**config.mk**
```make
export PLATFORM = asap7
export DESIGN_NAME = key_judge
export DESIGN_NICKNAME = d
export VERILOG_FILES = /design/src/rtl/key_judge.sv
export SDC_FILE = /design/constraint.sdc
export NUM_CORES = 1
export LEC_CHECK = 0
export ABC_CLOCK_PERIOD_IN_PS = 320
export BUFFER_PORTS_ARGS = -buffer_cell BUFx2_ASAP7_75t_R
export CORE_ASPECT_RATIO = 1.5
export CORE_MARGIN = 2
export CORE_UTILIZATION = 35
export CORNER = TC
export CTS_CLUSTER_DIAMETER = 40
export DETAILED_ROUTE_END_ITERATION = 7
export PLACE_DENSITY = 0.64
export SLEW_MARGIN = 20
export SYNTH_ARGS = -nofsm -noshare
export SYNTH_HDL_FRONTEND = slang
export SYNTH_SLANG_ARGS = --single-unit
```
**constraint.sdc**
```tcl
# times in ps, capacitances in fF
create_clock -name CLOCK_50 -period 320 [get_ports CLOCK_50]
set_input_delay 32 -clock CLOCK_50 [delete_from_list [all_inputs] [get_ports CLOCK_50]]
set_output_delay 32 -clock CLOCK_50 [all_outputs]
set_load 2 [all_outputs]
```
**src/rtl/key_judge.sv**
```systemverilog
// Piano-tiles per-beat hit judge: synchronises beat clock, keys and running,
// judges key edges inside each beat window and tracks misses, lives and game over.

module key_judge_sync (
   input  logic clk,
   input  logic rst_n,
   input  logic d,
   output logic lvl,
   output logic prv
);
   logic meta;

   // two flops for metastability, third flop holds the previous level for edge detect
   always_ff @(posedge clk or negedge rst_n) begin
      if (!rst_n) begin
         meta <= 1'b0;
         lvl  <= 1'b0;
         prv  <= 1'b0;
      end else begin
         meta <= d;
         lvl  <= meta;
         prv  <= lvl;
      end
   end
endmodule

module key_judge #(
   parameter int LIVES         = 3,
   parameter bit MISS_ON_EMPTY = 1'b1
) (
   input  logic       CLOCK_50,
   input  logic       resetn,
   input  logic       running,
   input  logic       game_clock,
   input  logic [3:0] press_raw,
   input  logic       tile_valid,
   input  logic [1:0] expected_lane,
   output logic       correct_key_pressed,
   output logic       miss_pulse,
   output logic [1:0] lives_left,
   output logic       game_over
);
   localparam logic [1:0] LIVES_INIT = 2'(LIVES);

   typedef enum logic [2:0] {IDLE, WAIT, WINDOW, HIT, FAIL, OVER} state_t;
   state_t state, next_state;

   logic       run_lvl, run_prv, gc_lvl, gc_prv;
   logic [3:0] key_lvl, key_prv, key_rise;
   logic       run_rise, gc_rise, gc_fall;
   logic       key_any, key_hit, key_bad, beat_start, fail_entry;
   logic       tile_q, ckp_q, miss_q;
   logic [1:0] lane_q, lives_q;

   key_judge_sync u_run_sync (.clk(CLOCK_50), .rst_n(resetn), .d(running),
                              .lvl(run_lvl), .prv(run_prv));
   key_judge_sync u_gc_sync  (.clk(CLOCK_50), .rst_n(resetn), .d(game_clock),
                              .lvl(gc_lvl), .prv(gc_prv));

   generate
      for (genvar i = 0; i < 4; i++) begin : g_key
         key_judge_sync u_key_sync (.clk(CLOCK_50), .rst_n(resetn), .d(press_raw[i]),
                                    .lvl(key_lvl[i]), .prv(key_prv[i]));
      end
   endgenerate

   assign run_rise = run_lvl & ~run_prv;
   assign gc_rise  = gc_lvl & ~gc_prv;
   assign gc_fall  = ~gc_lvl & gc_prv;
   assign key_rise = key_lvl & ~key_prv;
   assign key_any  = |key_rise;
   // a hit needs exactly one rising lane, and it must be the tile's lane
   assign key_hit  = tile_q && (key_rise == (4'd1 << lane_q));
   assign key_bad  = key_any && !key_hit && (tile_q || MISS_ON_EMPTY);

   always_ff @(posedge CLOCK_50 or negedge resetn) begin
      if (!resetn) state <= IDLE;
      else         state <= next_state;
   end

   always_comb begin
      next_state = state;
      if (!run_lvl) begin
         next_state = IDLE;
      end else begin
         case (state)
            IDLE:   if (run_rise) next_state = WAIT;
            WAIT:   if (gc_rise)  next_state = WINDOW;
            WINDOW: begin
               // window close wins over a key edge arriving in the same cycle
               if (gc_fall)      next_state = tile_q ? FAIL : WAIT;
               else if (key_hit) next_state = HIT;
               else if (key_bad) next_state = FAIL;
            end
            HIT:    if (!gc_lvl) next_state = WAIT;
            FAIL: begin
               if (lives_q == 2'd0) next_state = OVER;
               else if (!gc_lvl)    next_state = WAIT;
            end
            OVER:   next_state = OVER;
            default: next_state = IDLE;
         endcase
      end
   end

   assign beat_start = (state == WAIT) && (next_state == WINDOW);
   assign fail_entry = (state != FAIL) && (next_state == FAIL);

   always_ff @(posedge CLOCK_50 or negedge resetn) begin
      if (!resetn) begin
         tile_q  <= 1'b0;
         lane_q  <= 2'd0;
         ckp_q   <= 1'b0;
         miss_q  <= 1'b0;
         lives_q <= LIVES_INIT;
      end else begin
         miss_q <= fail_entry;
         if (beat_start) begin
            tile_q <= tile_valid;
            lane_q <= expected_lane;
         end
         if (next_state == IDLE)
            lives_q <= LIVES_INIT;
         else if (fail_entry && lives_q != 2'd0)
            lives_q <= lives_q - 2'd1;
         // credit holds through the low phase so the score counter sees it at the fall
         if (next_state == IDLE || next_state == OVER || beat_start)
            ckp_q <= 1'b0;
         else if (state == WINDOW && next_state == HIT)
            ckp_q <= 1'b1;
      end
   end

   always_comb begin
      correct_key_pressed = ckp_q;
      miss_pulse          = miss_q;
      lives_left          = lives_q;
      game_over           = (state == OVER);
   end
endmodule

```
**asap7_excerpts/config.mk**
```make
# Some lines of asap7/config.mk
# A value set with ?= is a default, which the design's own settings replace.
export DONT_USE_CELLS          = *x1p*_ASAP7* *xp*_ASAP7*
export DONT_USE_CELLS          += SDF* ICG*
export IO_PLACER_H             ?= M4
export IO_PLACER_V             ?= M5
export MIN_ROUTING_LAYER       ?= M2
export MIN_CLK_ROUTING_LAYER   ?= M4
export MAX_ROUTING_LAYER       ?= M7
```
**asap7_excerpts/tech.lef**
```lef
# Some lines of asap7/lef/asap7_tech_1x_201209.lef
LAYER M2
  TYPE ROUTING ;
  DIRECTION HORIZONTAL ;
  WIDTH 0.018 ;
  PITCH 0.045 0.036 ;
END M2
LAYER M3
  TYPE ROUTING ;
  DIRECTION VERTICAL ;
  PITCH 0.036 ;
  WIDTH 0.018 ;
END M3
LAYER M4
  TYPE ROUTING ;
  DIRECTION HORIZONTAL ;
  PITCH 0.048 ;
  WIDTH 0.024 ;
END M4
LAYER M5
  TYPE ROUTING ;
  DIRECTION VERTICAL ;
  PITCH 0.048 ;
  WIDTH 0.024 ;
END M5
LAYER M6
  TYPE ROUTING ;
  DIRECTION HORIZONTAL ;
  PITCH 0.064 ;
  WIDTH 0.032 ;
END M6
LAYER M7
  TYPE ROUTING ;
  DIRECTION VERTICAL ;
  PITCH 0.064 ;
  WIDTH 0.032 ;
  TYPE ROUTING ;
  DIRECTION VERTICAL ;
END M7
# Some lines of asap7/lef/asap7sc7p5t_28_R_1x_220121a.lef
SITE asap7sc7p5t
  CLASS CORE ;
  SIZE 0.054 BY 0.270 ;
END asap7sc7p5t
```
**asap7_excerpts/setRC.tcl**
```tcl
# Some lines of asap7/setRC.tcl
# kohm/um and fF/um, for estimates until the routed wires are extracted.
set_layer_rc -layer M2 -resistance 4.62311E-02 -capacitance 1.84542E-01
set_layer_rc -layer M3 -resistance 3.63251E-02 -capacitance 1.53955E-01
set_layer_rc -layer M4 -resistance 2.03083E-02 -capacitance 1.89434E-01
set_layer_rc -layer M5 -resistance 1.93005E-02 -capacitance 1.71593E-01
set_layer_rc -layer M6 -resistance 1.18619E-02 -capacitance 1.76146E-01
set_layer_rc -layer M7 -resistance 1.25311E-02 -capacitance 1.47030E-01
set_wire_rc -signal -resistance 3.23151E-02 -capacitance 1.73323E-01
set_wire_rc -clock -resistance 5.13971E-02 -capacitance 1.44549E-01
```
**asap7_excerpts/cells.lib**
```liberty
/* Parts of the Liberty data used for synthesis and timing (excerpt, values as in the source).
   Cells: for some kinds of gate, the type with the most instances after synthesis (run 1). Some
   cells of the worst setup path after layout (run 1) are included. Some of that path's arcs have
   their delay table, with only the index points near the path's slews and loads. Where several
   tables fit an arc's edges, the slowest sets its delay; tables that set no delay on this path are
   left out. Further tables are examples, with their first few index points only. All files have the
   units and conditions of the first. Other cells, attributes and tables are omitted. */
/* asap7/lib/NLDM/asap7sc7p5t_AO_RVT_TT_nldm_211120.lib.gz */
library (asap7sc7p5t_AO_RVT_TT_nldm_211120) {
  delay_model : table_lookup;
  capacitive_load_unit (1,ff);
  leakage_power_unit : "1pW";
  time_unit : "1ps";
  voltage_unit : "1V";
  nom_temperature : 25;
  nom_voltage : 0.7;
  operating_conditions (PVT_0P7V_25C) {
    process : 1;
    temperature : 25;
    voltage : 0.7;
  }
  lu_table_template (delay_template_7x7_x1) {
    variable_1 : input_net_transition;
    variable_2 : total_output_net_capacitance;
  }
  cell (AO211x2_ASAP7_75t_R) {
    area : 0.23328;
    pin (Y) {
      direction : output;
      function : "(A1 * A2) + (B) + (C)";
      timing () {
        related_pin : "A2";
        timing_sense : positive_unate;
        timing_type : combinational;
        cell_rise (delay_template_7x7_x1) {
          index_1 ("20, 40, 80");
          index_2 ("1.44, 2.88");
          values ( \
            "30.0779, 33.9826", \
            "34.617, 38.5314", \
            "41.835, 45.8505" \
          );
        }
      }
    }
    pin (A1) {
      direction : input;
      capacitance : 0.904652;
      rise_capacitance : 0.889725;
      fall_capacitance : 0.904652;
    }
    pin (A2) {
      direction : input;
      capacitance : 0.85239;
      rise_capacitance : 0.844793;
      fall_capacitance : 0.85239;
    }
    pin (B) {
      direction : input;
      capacitance : 0.820134;
      rise_capacitance : 0.806436;
      fall_capacitance : 0.820134;
    }
    pin (C) {
      direction : input;
      capacitance : 0.859869;
      rise_capacitance : 0.859869;
      fall_capacitance : 0.858046;
    }
  }
  cell (AO221x2_ASAP7_75t_R) {
    area : 0.16038;
    pin (Y) {
      direction : output;
      function : "(A1 * A2) + (B1 * B2) + (C)";
      timing () {
        related_pin : "A1";
        timing_sense : positive_unate;
        timing_type : combinational;
        when : "(A2 * !B1 * !B2 * !C)";
        cell_rise (delay_template_7x7_x1) {
          index_1 ("10, 20, 40");
          index_2 ("1.44, 2.88");
          values ( \
            "32.7967, 36.9941", \
            "35.8768, 40.0755", \
            "42.5755, 46.7159" \
          );
        }
      }
    }
    pin (A1) {
      direction : input;
      capacitance : 0.47135;
      rise_capacitance : 0.464397;
      fall_capacitance : 0.47135;
    }
    pin (A2) {
      direction : input;
      capacitance : 0.437134;
      rise_capacitance : 0.435145;
      fall_capacitance : 0.437134;
    }
    pin (B1) {
      direction : input;
      capacitance : 0.517559;
      rise_capacitance : 0.51737;
      fall_capacitance : 0.517559;
    }
    pin (B2) {
      direction : input;
      capacitance : 0.484716;
      rise_capacitance : 0.484716;
      fall_capacitance : 0.479205;
    }
    pin (C) {
      direction : input;
      capacitance : 0.481283;
      rise_capacitance : 0.474707;
      fall_capacitance : 0.481283;
    }
  }
  cell (AO22x1_ASAP7_75t_R) {
    area : 0.13122;
    pin (Y) {
      direction : output;
      function : "(A1 * A2) + (B1 * B2)";
      timing () {
        related_pin : "B1";
        timing_sense : positive_unate;
        timing_type : combinational;
        when : "(!A1 * A2 * B2)";
        cell_rise (delay_template_7x7_x1) {
          index_1 ("5, 10");
          index_2 ("0.72, 1.44, 2.88");
          values ( \
            "20.458, 24.0778, 30.3711", \
            "21.5785, 25.1825, 31.4919" \
          );
        }
      }
    }
    pin (A1) {
      direction : input;
      capacitance : 0.373286;
      rise_capacitance : 0.373286;
      fall_capacitance : 0.372736;
    }
    pin (A2) {
      direction : input;
      capacitance : 0.408576;
      rise_capacitance : 0.404259;
      fall_capacitance : 0.408576;
    }
    pin (B1) {
      direction : input;
      capacitance : 0.396932;
      rise_capacitance : 0.396932;
      fall_capacitance : 0.391589;
    }
    pin (B2) {
      direction : input;
      capacitance : 0.423442;
      rise_capacitance : 0.423442;
      fall_capacitance : 0.423239;
    }
  }
}
/* asap7/lib/NLDM/asap7sc7p5t_INVBUF_RVT_TT_nldm_220122.lib.gz */
library (asap7sc7p5t_INVBUF_RVT_TT_nldm_211120) {
  lu_table_template (delay_template_7x7_x1) {
    variable_1 : input_net_transition;
    variable_2 : total_output_net_capacitance;
  }
  cell (INVx1_ASAP7_75t_R) {
    area : 0.04374;
    leakage_power () {
      value : 51.1588;
    }
    pin (Y) {
      direction : output;
      function : "!A";
      timing () {
        related_pin : "A";
        timing_sense : negative_unate;
        timing_type : combinational;
        cell_rise (delay_template_7x7_x1) {
          index_1 ("40, 80, 160");
          index_2 ("0.72, 1.44");
          values ( \
            "15.6899, 20.6986", \
            "21.0838, 28.1233", \
            "28.5652, 38.3047" \
          );
        }
      }
    }
    pin (A) {
      direction : input;
      capacitance : 0.619928;
      rise_capacitance : 0.619928;
      fall_capacitance : 0.619647;
    }
  }
}
/* asap7/lib/NLDM/asap7sc7p5t_OA_RVT_TT_nldm_211120.lib.gz */
library (asap7sc7p5t_OA_RVT_TT_nldm_211120) {
  cell (OA21x2_ASAP7_75t_R) {
    area : 0.10206;
    leakage_power () {
      value : 177.822;
    }
    pin (Y) {
      direction : output;
      function : "(A1 * B) + (A2 * B)";
    }
    pin (A1) {
      direction : input;
      capacitance : 0.554684;
      rise_capacitance : 0.547145;
      fall_capacitance : 0.554684;
    }
    pin (A2) {
      direction : input;
      capacitance : 0.584891;
      rise_capacitance : 0.583924;
      fall_capacitance : 0.584891;
    }
    pin (B) {
      direction : input;
      capacitance : 0.572654;
      rise_capacitance : 0.572654;
      fall_capacitance : 0.565111;
    }
  }
}
/* asap7/lib/NLDM/asap7sc7p5t_SEQ_RVT_TT_nldm_220123.lib */
library (asap7sc7p5t_SEQ_RVT_TT_nldm_220123) {
  lu_table_template (delay_template_7x7) {
    variable_1 : input_net_transition;
    variable_2 : total_output_net_capacitance;
  }
  power_lut_template (passive_power_template_7x1) {
    variable_1 : input_transition_time;
  }
  cell (DFFASRHQNx1_ASAP7_75t_R) {
    area : 0.37908;
    leakage_power () {
      value : 288.555;
    }
    pin (QN) {
      direction : output;
      function : "IQN";
      timing () {
        related_pin : "CLK";
        timing_sense : non_unate;
        timing_type : rising_edge;
        cell_fall (delay_template_7x7) {
          index_1 ("40, 80");
          index_2 ("2.88, 5.76");
          values ( \
            "77.9739, 91.4094", \
            "86.1947, 99.6339" \
          );
        }
      }
    }
    pin (CLK) {
      direction : input;
      capacitance : 0.462899;
      rise_capacitance : 0.462899;
      fall_capacitance : 0.461096;
      internal_power () {
        when : "(!D * !RESETN * !SETN * !QN)";
        rise_power (passive_power_template_7x1) {
          index_1 ("5, 10, 20");
          values ( \
            "0.267014, 0.264108, 0.259228" \
          );
        }
      }
    }
    pin (D) {
      direction : input;
      capacitance : 0.561679;
      rise_capacitance : 0.561679;
      fall_capacitance : 0.558755;
    }
    pin (RESETN) {
      direction : input;
      capacitance : 0.73979;
      rise_capacitance : 0.73979;
      fall_capacitance : 0.737324;
    }
    pin (SETN) {
      direction : input;
      capacitance : 1.07945;
      rise_capacitance : 1.07724;
      fall_capacitance : 1.07945;
    }
    ff (IQN,IQNN) {
      clear : "!SETN";
      clocked_on : "CLK";
      next_state : "!D";
      preset : "!RESETN";
    }
  }
}
/* asap7/lib/NLDM/asap7sc7p5t_SIMPLE_RVT_TT_nldm_211120.lib.gz */
library (asap7sc7p5t_SIMPLE_RVT_TT_nldm_211120) {
  lu_table_template (delay_template_7x7_x1) {
    variable_1 : input_net_transition;
    variable_2 : total_output_net_capacitance;
  }
  cell (AND4x2_ASAP7_75t_R) {
    area : 0.11664;
    pin (Y) {
      direction : output;
      function : "(A * B * C * D)";
      timing () {
        related_pin : "D";
        timing_sense : positive_unate;
        timing_type : combinational;
        cell_rise (delay_template_7x7_x1) {
          index_1 ("10, 20");
          index_2 ("1.44, 2.88");
          values ( \
            "36.7973, 41.5265", \
            "38.3768, 43.1163" \
          );
        }
      }
    }
    pin (A) {
      direction : input;
      capacitance : 0.594102;
      rise_capacitance : 0.593134;
      fall_capacitance : 0.594102;
    }
    pin (B) {
      direction : input;
      capacitance : 0.551155;
      rise_capacitance : 0.551155;
      fall_capacitance : 0.540222;
    }
    pin (C) {
      direction : input;
      capacitance : 0.548683;
      rise_capacitance : 0.548683;
      fall_capacitance : 0.536434;
    }
    pin (D) {
      direction : input;
      capacitance : 0.565816;
      rise_capacitance : 0.565816;
      fall_capacitance : 0.553128;
    }
  }
  cell (OR3x1_ASAP7_75t_R) {
    area : 0.08748;
    leakage_power () {
      value : 98.7865;
    }
    pin (Y) {
      direction : output;
      function : "(A) + (B) + (C)";
    }
    pin (A) {
      direction : input;
      capacitance : 0.591509;
      rise_capacitance : 0.591509;
      fall_capacitance : 0.589412;
    }
    pin (B) {
      direction : input;
      capacitance : 0.553062;
      rise_capacitance : 0.541743;
      fall_capacitance : 0.553062;
    }
    pin (C) {
      direction : input;
      capacitance : 0.553348;
      rise_capacitance : 0.540973;
      fall_capacitance : 0.553348;
    }
  }
  cell (OR4x1_ASAP7_75t_R) {
    area : 0.10206;
    pin (Y) {
      direction : output;
      function : "(A) + (B) + (C) + (D)";
      timing () {
        related_pin : "B";
        timing_sense : positive_unate;
        timing_type : combinational;
        cell_rise (delay_template_7x7_x1) {
          index_1 ("20, 40");
          index_2 ("0.72, 1.44, 2.88");
          values ( \
            "18.8285, 21.9041, 27.7603", \
            "23.0818, 26.1959, 32.1192" \
          );
        }
      }
    }
    pin (A) {
      direction : input;
      capacitance : 0.596175;
      rise_capacitance : 0.596175;
      fall_capacitance : 0.592498;
    }
    pin (B) {
      direction : input;
      capacitance : 0.551855;
      rise_capacitance : 0.541074;
      fall_capacitance : 0.551855;
    }
    pin (C) {
      direction : input;
      capacitance : 0.547777;
      rise_capacitance : 0.537029;
      fall_capacitance : 0.547777;
    }
    pin (D) {
      direction : input;
      capacitance : 0.567232;
      rise_capacitance : 0.554792;
      fall_capacitance : 0.567232;
    }
  }
}
```
# Use of the excerpt's cells after synthesis (run 1)
[synth_cell_usage] lib_cell="DFFASRHQNx1" count=28 total_area_um2=10.614
[synth_cell_usage] lib_cell="INVx1" count=21 total_area_um2=0.919
[synth_cell_usage] lib_cell="OA21x2" count=8 total_area_um2=0.816
[synth_cell_usage] lib_cell="OR3x1" count=7 total_area_um2=0.612
[synth_cell_usage] lib_cell="OR4x1" count=5 total_area_um2=0.510
[synth_cell_usage] lib_cell="AO22x1" count=3 total_area_um2=0.394
[synth_cell_usage] lib_cell="AO211x2" count=2 total_area_um2=0.467
[synth_cell_usage] lib_cell="AO221x2" count=1 total_area_um2=0.160
[synth_cell_usage] lib_cell="AND4x2" count=1 total_area_um2=0.117
[synth_cell_usage] lib_cell="types not in the excerpt (21)" count=44 total_area_um2=4.680
[synth_cell_usage] lib_cell="all cells" count=120 total_area_um2=19.289

# Worst setup path after layout (run 1), arc by arc
# Extracted parasitics: loads include the wires, and delays are computed at the effective capacitance, not at the whole load.
[layout_launch] path_kind="reg2reg" launch_clock_arrival_ps=51.1
[layout_path_arcs] lib_cell="DFFASRHQNx1" arc="CLK -> QN" edge_in_out="rise -> fall" input_wire_delay_ps=0.0 in_slew_ps=45.0 output_load_fF=4.52 cell_delay_ps=86.4
[layout_path_arcs] lib_cell="INVx1" arc="A -> Y" edge_in_out="fall -> rise" input_wire_delay_ps=0.3 in_slew_ps=51.3 output_load_fF=1.23 cell_delay_ps=21.2
[layout_path_arcs] lib_cell="OR4x1" arc="B -> Y" edge_in_out="rise -> rise" input_wire_delay_ps=0.1 in_slew_ps=24.0 output_load_fF=0.61 cell_delay_ps=19.2
[layout_path_arcs] lib_cell="AO22x1" arc="B1 -> Y" edge_in_out="rise -> rise" input_wire_delay_ps=0.1 in_slew_ps=9.2 output_load_fF=1.78 cell_delay_ps=26.5
[layout_path_arcs] lib_cell="AO211x2" arc="A1 -> Y" edge_in_out="rise -> rise" input_wire_delay_ps=0.1 in_slew_ps=21.8 output_load_fF=3.90 cell_delay_ps=38.3
[layout_path_arcs] lib_cell="AO221x2" arc="A1 -> Y" edge_in_out="rise -> rise" input_wire_delay_ps=0.2 in_slew_ps=24.1 output_load_fF=2.68 cell_delay_ps=40.8
[layout_path_arcs] lib_cell="AO211x2" arc="A2 -> Y" edge_in_out="rise -> rise" input_wire_delay_ps=0.2 in_slew_ps=20.7 output_load_fF=1.86 cell_delay_ps=31.3
[layout_path_arcs] lib_cell="AND4x2" arc="D -> Y" edge_in_out="rise -> rise" input_wire_delay_ps=0.1 in_slew_ps=15.1 output_load_fF=0.79 cell_delay_ps=35.4
[layout_capture] t_arrival_ps=351.3 t_required_ps=360.2 slack_ps=9.0

==> results of run 1 <==
sequential cells by signal (all words and copies together) (netlist names), 2 cells and up:
register               cells
g_key.u_key_sync.prv       4
g_key.u_key_sync.lvl       4
lane_q                     2
state                      3
g_key.u_key_sync.meta      4
lives_left                 2
power groups by stage:
stage	combinational, mW	clock, mW	sequential (mW)
2_1_floorplan	0.0398	0	0.100
3_3_place_gp	0.0483	0	0.101
3_5_place_dp	0.0489	0	0.101
4_1_cts	0.0539	0.0513	0.0980
5_1_grt	0.0594	0.0546	0.0986
6_report	0.0565	0.0503	0.0978
stage by stage:
stage	hold WS [ps]	power, mW	cell area [sq um]	worst slack [ps]	utilization, %
6_report	4.71	0.205	25.7	8.96	48.2
5_1_grt	1.85	0.213	25.7	0.864	48.2
4_1_cts	3.94	0.203	25.6	3.10	47.9
3_5_place_dp	37.5	0.150	23.8	4.75	44.5
3_3_place_gp	37.5	0.149	23.8	9.84	44.5
2_1_floorplan	5.33	0.140	20.5	0.119	-
routing by layer:
layer | routed length [um] | up-vias | part of all wire (%) | track usage (%)
M7 | 0 | - | 0 | 0
M6 | 0 | 0 | 0 | 0
M5 | 11 | 0 | 3.3 | 1.14
M4 | 29 | 10 | 8.6 | 1.40
M3 | 186 | 45 | 55 | 7.67
M2 | 110 | 752 | 33 | 6.18
M1 | - | 519 | - | -
placed cells by master, fill, tap and decap left out, types with 2 or more instances in the layout:
cell type     n
AND2x2        3
AND3x1        6
AO211x2       2
AO21x1        2
AO22x1        3
AOI211x1      3
AOI21x1       2
BUFx2        34
BUFx3        10
DFFASRHQNx1  28
INVx1        21
INVx4         2
NAND2x1       5
NOR2x1        5
OA211x2       2
OA21x2        8
OAI21x1       2
OR2x2         2
OR3x1         7
OR4x1         5
TIEHIx1      28
tightest hold or removal path: stages:
cell and delay (ps):
BUFx2 15, BUFx2 17, BUFx2 17
worst min path at each step:
stage	from	slack (ps)	endpoint
after global placement	game_clock	37	u_gc_sync.meta
after global routing	press_raw[0]	2	g_key[0].u_key_sync.meta
after detailed placement	press_raw[0]	38	g_key[0].u_key_sync.meta
after CTS	press_raw[2]	4	g_key[2].u_key_sync.meta
after floorplan	resetn	5	lives_left[0]
final	game_clock	5	u_gc_sync.meta
cells by family after synthesis:
logic type	synth area share [%]
simple gates	16.6
compound gates	20.0
buf+inv	7.41
other cells	0.227
flops	55.0
xor+xnor	0.831
final cells by class:
type                    count  area (sq um)  area share [%]
flip-flops and latches     28          10.6            41.2
multi-input cells          65          7.20            28.0
repair buffers             42          3.28            12.7
well taps                  66          1.92            7.48
tie cells                  28          1.22            4.76
clock buffers               4         0.394            1.53
inverters                  23          1.09            4.25
timing repair:
action                     CTS  global route
pin swaps                    0             1
cloned                       0             0
setup buffers                2             2
setup endpoints to repair    1             1
hold buffers                16             0
hold endpoints to repair    35             0
==> results.json, run 1 <==
{
  "min_period_ps": 311,
  "hold-path-cell-count": 3,
  "worstSetupPathDepth": 7,
  "yosys_register_bits": 28,
  "rr_startpoint": "lane_q[1]",
  "path_class": "flop to flop",
  "seq_area_frac_synth_pct": 55.0,
  "die_x_um": 10.1,
  "r2r_cells": 7,
  "worstMarginPinSlew_ps": 127,
  "dp_cells": 232,
  "syn_area_sq_um": 19.3,
  "crit_buf_inv": 1,
  "crit_path_top_delay_cell": "DFFASRHQNx1",
  "ys_types": 30,
  "stdcell_count": 256,
  "root_buffer": "BUFx2",
  "clock_sinks": 28,
  "cts_buffers": 3,
  "syn_area_per_cell_sq_um": 0.161,
  "routed_wl_um": 336,
  "period_share_pct": 97.2,
  "power_leakage_nw": 16.6,
  "fin_worst_skew_ps": 4.79,
  "io_buffers": 15,
  "ant_nets": 0,
  "clk_latency_ps": 52,
  "grt_usage_pct": 3.39,
  "status": "completed",
  "start_util_pct": 36.1,
  "io_pins": 16,
  "cp.required_ps": 360,
  "startpoint": "lane_q[1]",
  "seqPwrFrac_pct": 47.8,
  "n_antenna_cell": 0,
  "worstPathArrival_ps": 351,
  "grt_pass1_vias": 1315,
  "crit_path_end": "correct_key_pressed",
  "p_per_area_nw_per_um2": 7950,
  "clockBufferDepth": 2,
  "synth-main-ff-cell": "DFFASRHQNx1",
  "fillers": 278,
  "cts.clk_slew.worst_paths_ps": 46,
  "place_congestion": 0.530,
  "floorplan.rows": 33,
  "synthCells": 120,
  "yosysTopAreaCell": "DFFASRHQNx1",
  "worstPathMaxFanout": 5,
  "grt_overflow": 0,
  "dr.first_iter.drc_count": 22,
  "setup_tns_ps": 0,
  "cts_tree": "built",
  "vias": 1326,
  "finalHoldViolations": 0,
  "clock.fmax_mhz": 3210,
  "h-tree-depth": 1,
  "final-setup-viol-count": 0,
  "ir_drop_mv": 2.32,
  "yosysWarnings": 1,
  "grt_pass1_wl_um": 583,
  "die_area_sq_um": 132,
  "pwr-share-comb_pct": 27.6,
  "wl_per_cell_um": 1.31,
  "rrSetupSlack_ps": 9,
  "first_pass_iters": 4,
  "slew_viol_final": 0,
  "max-slew-margin-rel_pct": 60.3,
  "cap_violations": 0,
  "die_h_um": 13.1,
  "max_stage_delay_ps": 86,
  "vias_per_cell": 5.18,
  "coreArea_sq_um": 53.4,
  "synth_top_area_share_pct": 55.0,
  "p_clk_share_pct": 24.6,
  "hold_class": "input pin to flop",
  "switching_share_pct": 32.2,
  "grt_start_max_net_pins": 29,
  "postCtsResizedCells": 0,
  "crit_chain": "INVx1, OR4x1, AO22x1, AO211x2, AO221x2, AO211x2, AND4x2",
  "dpl.hpwl_um": 263,
  "nNetsFinal": 202,
  "drive_above_1_share_pct": 35.8,
  "rr_endpoint": "correct_key_pressed",
  "async_reset_ff_share_pct": 100,
  "timing.critical_path.mode_cell": "AO211x2",
  "synth.most_common_cell": "DFFASRHQNx1",
  "switchingPower_mw": 0.0659,
  "cp-end-kind": "flop",
  "synthTopCellsByArea": "DFFASRHQNx1 (55%), INVx1 (4.8%), OA21x2 (4.2%)",
  "rsz0062_at_grt": "false",
  "startpoint_type": "flop",
  "syn2layout_area_growth_pct": 33.4,
  "crit_family": "compound AO/OA/AOI/OAI gates",
  "intPower_mw": 0.139,
  "drcViolationCount": 0,
  "netlist_top_cells_count": "DFFASRHQNx1 (28), INVx1 (21), OA21x2 (8)"
}
Power figures use the tool's default switching activity.
==> inputs of run 2 (changes only) <==
--- a/config.mk
+++ b/config.mk
@@ -6,15 +6,19 @@
 export NUM_CORES = 1
 export LEC_CHECK = 0
 export ABC_CLOCK_PERIOD_IN_PS = 320
-export BUFFER_PORTS_ARGS = -buffer_cell BUFx2_ASAP7_75t_R
+export CELL_PAD_IN_SITES_DETAIL_PLACEMENT = 1
+export CELL_PAD_IN_SITES_GLOBAL_PLACEMENT = 1
 export CORE_ASPECT_RATIO = 1.5
 export CORE_MARGIN = 2
 export CORE_UTILIZATION = 35
 export CORNER = TC
 export CTS_CLUSTER_DIAMETER = 40
 export DETAILED_ROUTE_END_ITERATION = 7
-export PLACE_DENSITY = 0.64
+export DONT_BUFFER_PORTS = 1
+export PLACE_DENSITY = 0.7
 export SLEW_MARGIN = 20
 export SYNTH_ARGS = -nofsm -noshare
 export SYNTH_HDL_FRONTEND = slang
+export SYNTH_HIERARCHICAL = 1
+export SYNTH_MINIMUM_KEEP_SIZE = 0
 export SYNTH_SLANG_ARGS = --single-unit
==> run 2 against run 1 <==
- clock-buffer cell count down 1
- area after synthesis increased by 7.5%
- combinational power down 3%
- critical path depth rose by 1
- critical path type unchanged
- highest routed layer unchanged
==> results.json, run 2 <==
{
  "setup_slack_ps": 18.7,
  "cts_tree": "built",
  "wirelength_m2_um": 122,
  "n_antenna_cell": 0,
  "dr_wl_m3_um": 204,
  "slew_viol_final": 0,
  "netlist_top_cells_count": "DFFASRHQNx1 (28), INVx3 (19), INVx1 (16)",
  "synth.most_common_cell": "DFFASRHQNx1",
  "cp.required_ps": 358,
  "ir_drop_mv": 1.54,
  "grt_pass1_wl_um": 596,
  "cts_setup_buffers": 0,
  "min_period_ps": 301,
  "status": "completed",
  "max-slew-margin-rel_pct": 59.6,
  "worstPathMaxFanout": 6,
  "crit_chain": "INVx3, INVx1, OA211x2, AO211x2, AND4x2, AO211x2, OA21x2, AO211x2",
  "final-setup-viol-count": 0,
  "fin_worst_skew_ps": 6.38,
  "synth_top_area_share_pct": 51.2,
  "r2r_cells": 8,
  "floorplan.rows": 34,
  "rsz0062_at_grt": "false",
  "worstPathArrival_ps": 339,
  "clock.fmax_mhz": 3320,
  "async_reset_ff_share_pct": 100,
  "setup_tns_ps": 0,
  "hold_class": "input pin to async pin",
  "p_per_area_nw_per_um2": 7500,
  "wl_per_cell_um": 1.41,
  "dpl.hpwl_um": 281,
  "yosysTopAreaCell": "DFFASRHQNx1",
  "place_ws_ps": 26.9,
  "path_class": "flop to flop",
  "coreArea_sq_um": 57.0,
  "clk_latency_ps": 53,
  "ys_types": 30,
  "start_util_pct": 36.4,
  "yosys_register_bits": 28,
  "synthCells": 136,
  "routed_wl_um": 363,
  "syn_area_sq_um": 20.7,
  "cts.clk_slew.worst_paths_ps": 50,
  "timing.critical_path.mode_cell": "AO211x2",
  "synthTopCellsByArea": "DFFASRHQNx1 (51%), INVx3 (6.7%), NAND2x1 (4.6%)",
  "worstMarginPinSlew_ps": 129,
  "dpl_cell_area_sq_um": 23.5,
  "stdcell_area_sq_um": 25.8,
  "drive_above_1_share_pct": 40.7,
  "vias_per_cell": 5.04,
  "drcViolationCount": 0,
  "max_stage_delay_ps": 72,
  "syn_area_per_cell_sq_um": 0.152,
  "postCtsResizedCells": 0,
  "cp-end-kind": "flop",
  "crit_buf_inv": 2,
  "synth-main-ff-cell": "DFFASRHQNx1",
  "layout_commonest_cell": "BUFx2",
  "die_h_um": 13.4,
  "syn2layout_area_growth_pct": 24.5,
  "die_x_um": 10.3,
  "rr_endpoint": "lives_left[0]",
  "crit_family": "compound AO/OA/AOI/OAI gates",
  "nNetsFinal": 201,
  "grt_pass1_vias": 1299,
  "power_leakage_nw": 15.8,
  "yosysWarnings": 38,
  "grt_overflow": 0,
  "io_pins": 16,
  "clock_sinks": 28,
  "cts-hold-fix-buffers": 26,
  "crit_path_top_delay_cell": "DFFASRHQNx1",
  "vias": 1295,
  "ant_nets": 0,
  "io_buffers": 0,
  "rrSetupSlack_ps": 19,
  "rr_startpoint": "g_key[1].u_key_sync/lvl",
  "seq_area_frac_synth_pct": 51.2,
  "place_congestion": 0.520,
  "root_buffer": "BUFx2",
  "startpoint_type": "flop",
  "clockBufferDepth": 2,
  "period_share_pct": 94.2,
  "first_pass_iters": 3,
  "reg_top3": "g_key.u_key_sync/lvl x4, g_key.u_key_sync/meta x4, g_key.u_key_sync/prv x4",
  "grt_start_max_net_pins": 29,
  "die_area_sq_um": 138,
  "cap_violations": 0,
  "layout_common_cells": "BUFx2 (30), DFFASRHQNx1 (28), TIEHIx1 (28)",
  "m4_length_um": 27,
  "grt_usage_pct": 3.30,
  "cts_buffers": 3,
  "finalHoldViolations": 0,
  "h-tree-depth": 1,
  "dr.first_iter.drc_count": 51
}
[run 2: stage by stage]
| stage | hold WS, ps | cells | utilization, % | power, mW |
|---|---|---|---|---|
| global placement | 8.42 | 226 | 41.3 | 0.142 |
| floorplan | 5.33 | 157 | - | 0.140 |
| global route | 0.0904 | 257 | 45.3 | 0.202 |
| CTS | 1.16 | 256 | 45.1 | 0.195 |
| detailed placement | 8.57 | 226 | 41.3 | 0.143 |
| finish | 2.40 | 257 | 45.3 | 0.194 |
[run 2: how the worst max path moves through the flow]
stage	start	to	slack [ps]	cells past startpoint
after global placement	lane_q[1]	correct_key_pressed	31	7
after floorplan	u_run_sync/lvl	correct_key_pressed	34	9
after global routing	lane_q[1]	lives_left[0]	14	7
after CTS	g_key[1].u_key_sync/lvl	lives_left[0]	20	8
final	g_key[1].u_key_sync/lvl	lives_left[0]	19	8
after detailed placement	u_gc_sync/lvl	lives_left[1]	27	8
[run 2: area by class of cell]
cell class                 instances  area [sq um]
clock buffer                       3         0.219
fill                             358          31.2
timing repair buffer              31          2.32
tap                               68          1.98
multi-input combinational         61          7.17
inverter                          37          2.20
clock inverter                     1        0.0729
tie                               28          1.22
sequential                        28          10.6
[run 2: cells by family after synthesis]
family | synth area share, %
flip-flops | 51.2
other | 1.48
AND/OR/NAND/NOR | 11.7
XOR/XNOR | 0.774
AO/OA/AOI/OAI | 22.1
buffers and inverters | 12.7
[run 2: power breakdown]
group          total [mW]  switching (mW)  internal, mW
clock network      0.0430          0.0318        0.0112
registers          0.0960         0.00837        0.0876
logic              0.0547          0.0269        0.0277
total               0.194          0.0671         0.126
[run 2: metal layers]
layer  vias up  share of wire (%)  global-route usage (%)
M1         509                  -                       -
M2         727                 34                    5.55
M3          46                 56                    7.71
M4          13                7.4                    1.59
M5           0                2.5                    1.04
M6           0                  0                       0
M7           -                  0                       0
==> inputs of run 3 (changes only) <==
==> constraint.sdc (replaced) <==
# times in ps, capacitances in fF
create_clock -name CLOCK_50 -period 320 [get_ports CLOCK_50]
set_input_delay 32 -clock CLOCK_50 [delete_from_list [all_inputs] [get_ports CLOCK_50]]
set_output_delay 32 -clock CLOCK_50 [all_outputs]
set_load 5 [all_outputs]
==> run 3 against run 2 <==
- global-route usage rose by 0.11 points
- final cell count up 1.2%
- wire length grew 3.0%
- final area increased by 0.85%
- first-iteration DRC count down 33%
- maximum frequency hardly changed
- setup slack improved by 0.18 ps
- critical path depth unchanged
- die area is the same
- clock skew is 0.38 ps higher
- critical path type unchanged
==> results.json, run 3 (same netlist as run 2, synthesis figures left out) <==
{
  "status": "completed",
  "worstPathArrival_ps": 354,
  "clock.fmax_mhz": 3320,
  "min_period_ps": 301,
  "finalHoldViolations": 0,
  "path_class": "flop to flop",
  "wirelength_m2_um": 118,
  "worstMarginPinSlew_ps": 128,
  "cts_buffers": 3,
  "hold_class": "input pin to flop",
  "root_buffer": "BUFx2",
  "reg_top3": "g_key.u_key_sync/lvl x4, g_key.u_key_sync/meta x4, g_key.u_key_sync/prv x4",
  "nNetsFinal": 204,
  "clk_latency_ps": 54,
  "die_h_um": 13.4,
  "ant_nets": 0,
  "cts.clk_slew.worst_paths_ps": 50,
  "layout_common_cells": "BUFx2 (33), DFFASRHQNx1 (28), TIEHIx1 (28)",
  "grt_usage_pct": 3.41,
  "period_share_pct": 94.1,
  "cp-end-kind": "flop",
  "worstPathMaxFanout": 5,
  "setup_slack_ps": 18.9,
  "layout_commonest_cell": "BUFx2",
  "vias": 1336,
  "cts_tree": "built",
  "cp.required_ps": 373,
  "stdcell_area_sq_um": 26.0,
  "timing.critical_path.mode_cell": "INVx1",
  "first_pass_iters": 4,
  "place_congestion": 0.511,
  "dpl_cell_area_sq_um": 23.5,
  "startpoint_type": "flop",
  "ir_drop_mv": 1.74,
  "routed_wl_um": 374,
  "max_stage_delay_ps": 74,
  "dp_cells": 226,
  "dr_wl_m3_um": 216,
  "n_antenna_cell": 0,
  "drcViolationCount": 0,
  "place_ws_ps": 27.1,
  "grt_pass1_vias": 1268,
  "m4_length_um": 31,
  "fin_worst_skew_ps": 6.75,
  "cap_violations": 0,
  "io_pins": 16,
  "drive_above_1_share_pct": 41.7,
  "start_util_pct": 36.4,
  "die_area_sq_um": 138,
  "coreArea_sq_um": 57.0,
  "clock_sinks": 28,
  "syn2layout_area_growth_pct": 25.5,
  "crit_chain": "INVx3, INVx1, NAND2x1, INVx1, OR5x1, OA21x2, OR3x1, AO22x2",
  "crit_path_top_delay_cell": "DFFASRHQNx1",
  "clockBufferDepth": 2,
  "wl_per_cell_um": 1.44,
  "final-setup-viol-count": 0,
  "vias_per_cell": 5.14,
  "power_mw": 0.194,
  "setup_tns_ps": 0,
  "p_per_area_nw_per_um2": 7470,
  "rsz0062_at_grt": "false",
  "floorplan.rows": 34,
  "h-tree-depth": 1,
  "dr.first_iter.drc_count": 34,
  "die_x_um": 10.3,
  "grt_overflow": 0,
  "max-slew-margin-rel_pct": 60.1,
  "slew_viol_final": 0,
  "grt_start_max_net_pins": 29,
  "grt_pass1_wl_um": 607,
  "stdcell_count": 260,
  "io_buffers": 0,
  "dpl.hpwl_um": 283,
  "power_leakage_nw": 16.0
}
==> run 3: path summary, 6_finish.rpt <==
kind | start | endpoint | slack (ps) | cells after the start
min in group asynchronous | resetn | tile_q | 4 | 2
max in group asynchronous | resetn | lives_left[1] | 257 | 2
max reg2reg | u_gc_sync/lvl | lives_left[1] | 19 | 8
max | u_gc_sync/lvl | lives_left[1] | 19 | 8
min reg2reg | g_key[0].u_key_sync/lvl | g_key[0].u_key_sync/prv | 47 | 1
min | press_raw[0] | g_key[0].u_key_sync/meta | 3 | 3
==> run 3: timing repair <==
action / 4_1_cts / 5_1_grt
gates resized for setup: 0 / 0
endpoints found under the setup margin: 0 / 0
endpoints found under the hold margin: 37 / 4
hold buffers: 26 / 4
setup buffers: 0 / 0
==> run 3: area by class of cell <==
cell class	instances	area [sq um]
clock inverters	1	0.0729
fillers	375	31.0
clock buffers	3	0.219
multi-input cells	61	7.17
inverters	37	2.20
well taps	68	1.98
repair buffers	34	2.54
tie cells	28	1.22
flip-flops and latches	28	10.6
==> run 3: critical path, delay by kind of cell (launching register included) <==
| family | cells | cell delay (ps) |
|---|---|---|
| simple gates | 3 | 112 |
| flops | 1 | 74 |
| compound gates | 2 | 63 |
| buf+inv | 3 | 50 |
==> run 3: per-layer routing <==
metal / vias up / part of all wire [%] / GRT usage, %
M7: - / 0 / 0
M6: 0 / 0 / 0
M5: 0 / 2.1 / 1.22
M4: 11 / 8.3 / 1.71
M3: 46 / 58 / 7.98
M2: 764 / 32 / 5.57
M1: 515 / - / -
==> run 3: power breakdown <==
group | internal, mW | switching (mW)
clock | 0.0112 | 0.0319
combinational | 0.0282 | 0.0271
sequential | 0.0876 | 0.00846
total | 0.127 | 0.0675
==> run 3: metrics by stage <==
stage | hold slack [ps] | util [%]
finish | 2.83 | 45.7
global route | 0.269 | 45.7
CTS | 1.20 | 45.1
detailed placement | 8.91 | 41.3
global placement | 8.47 | 41.3
floorplan | 5.33 | -
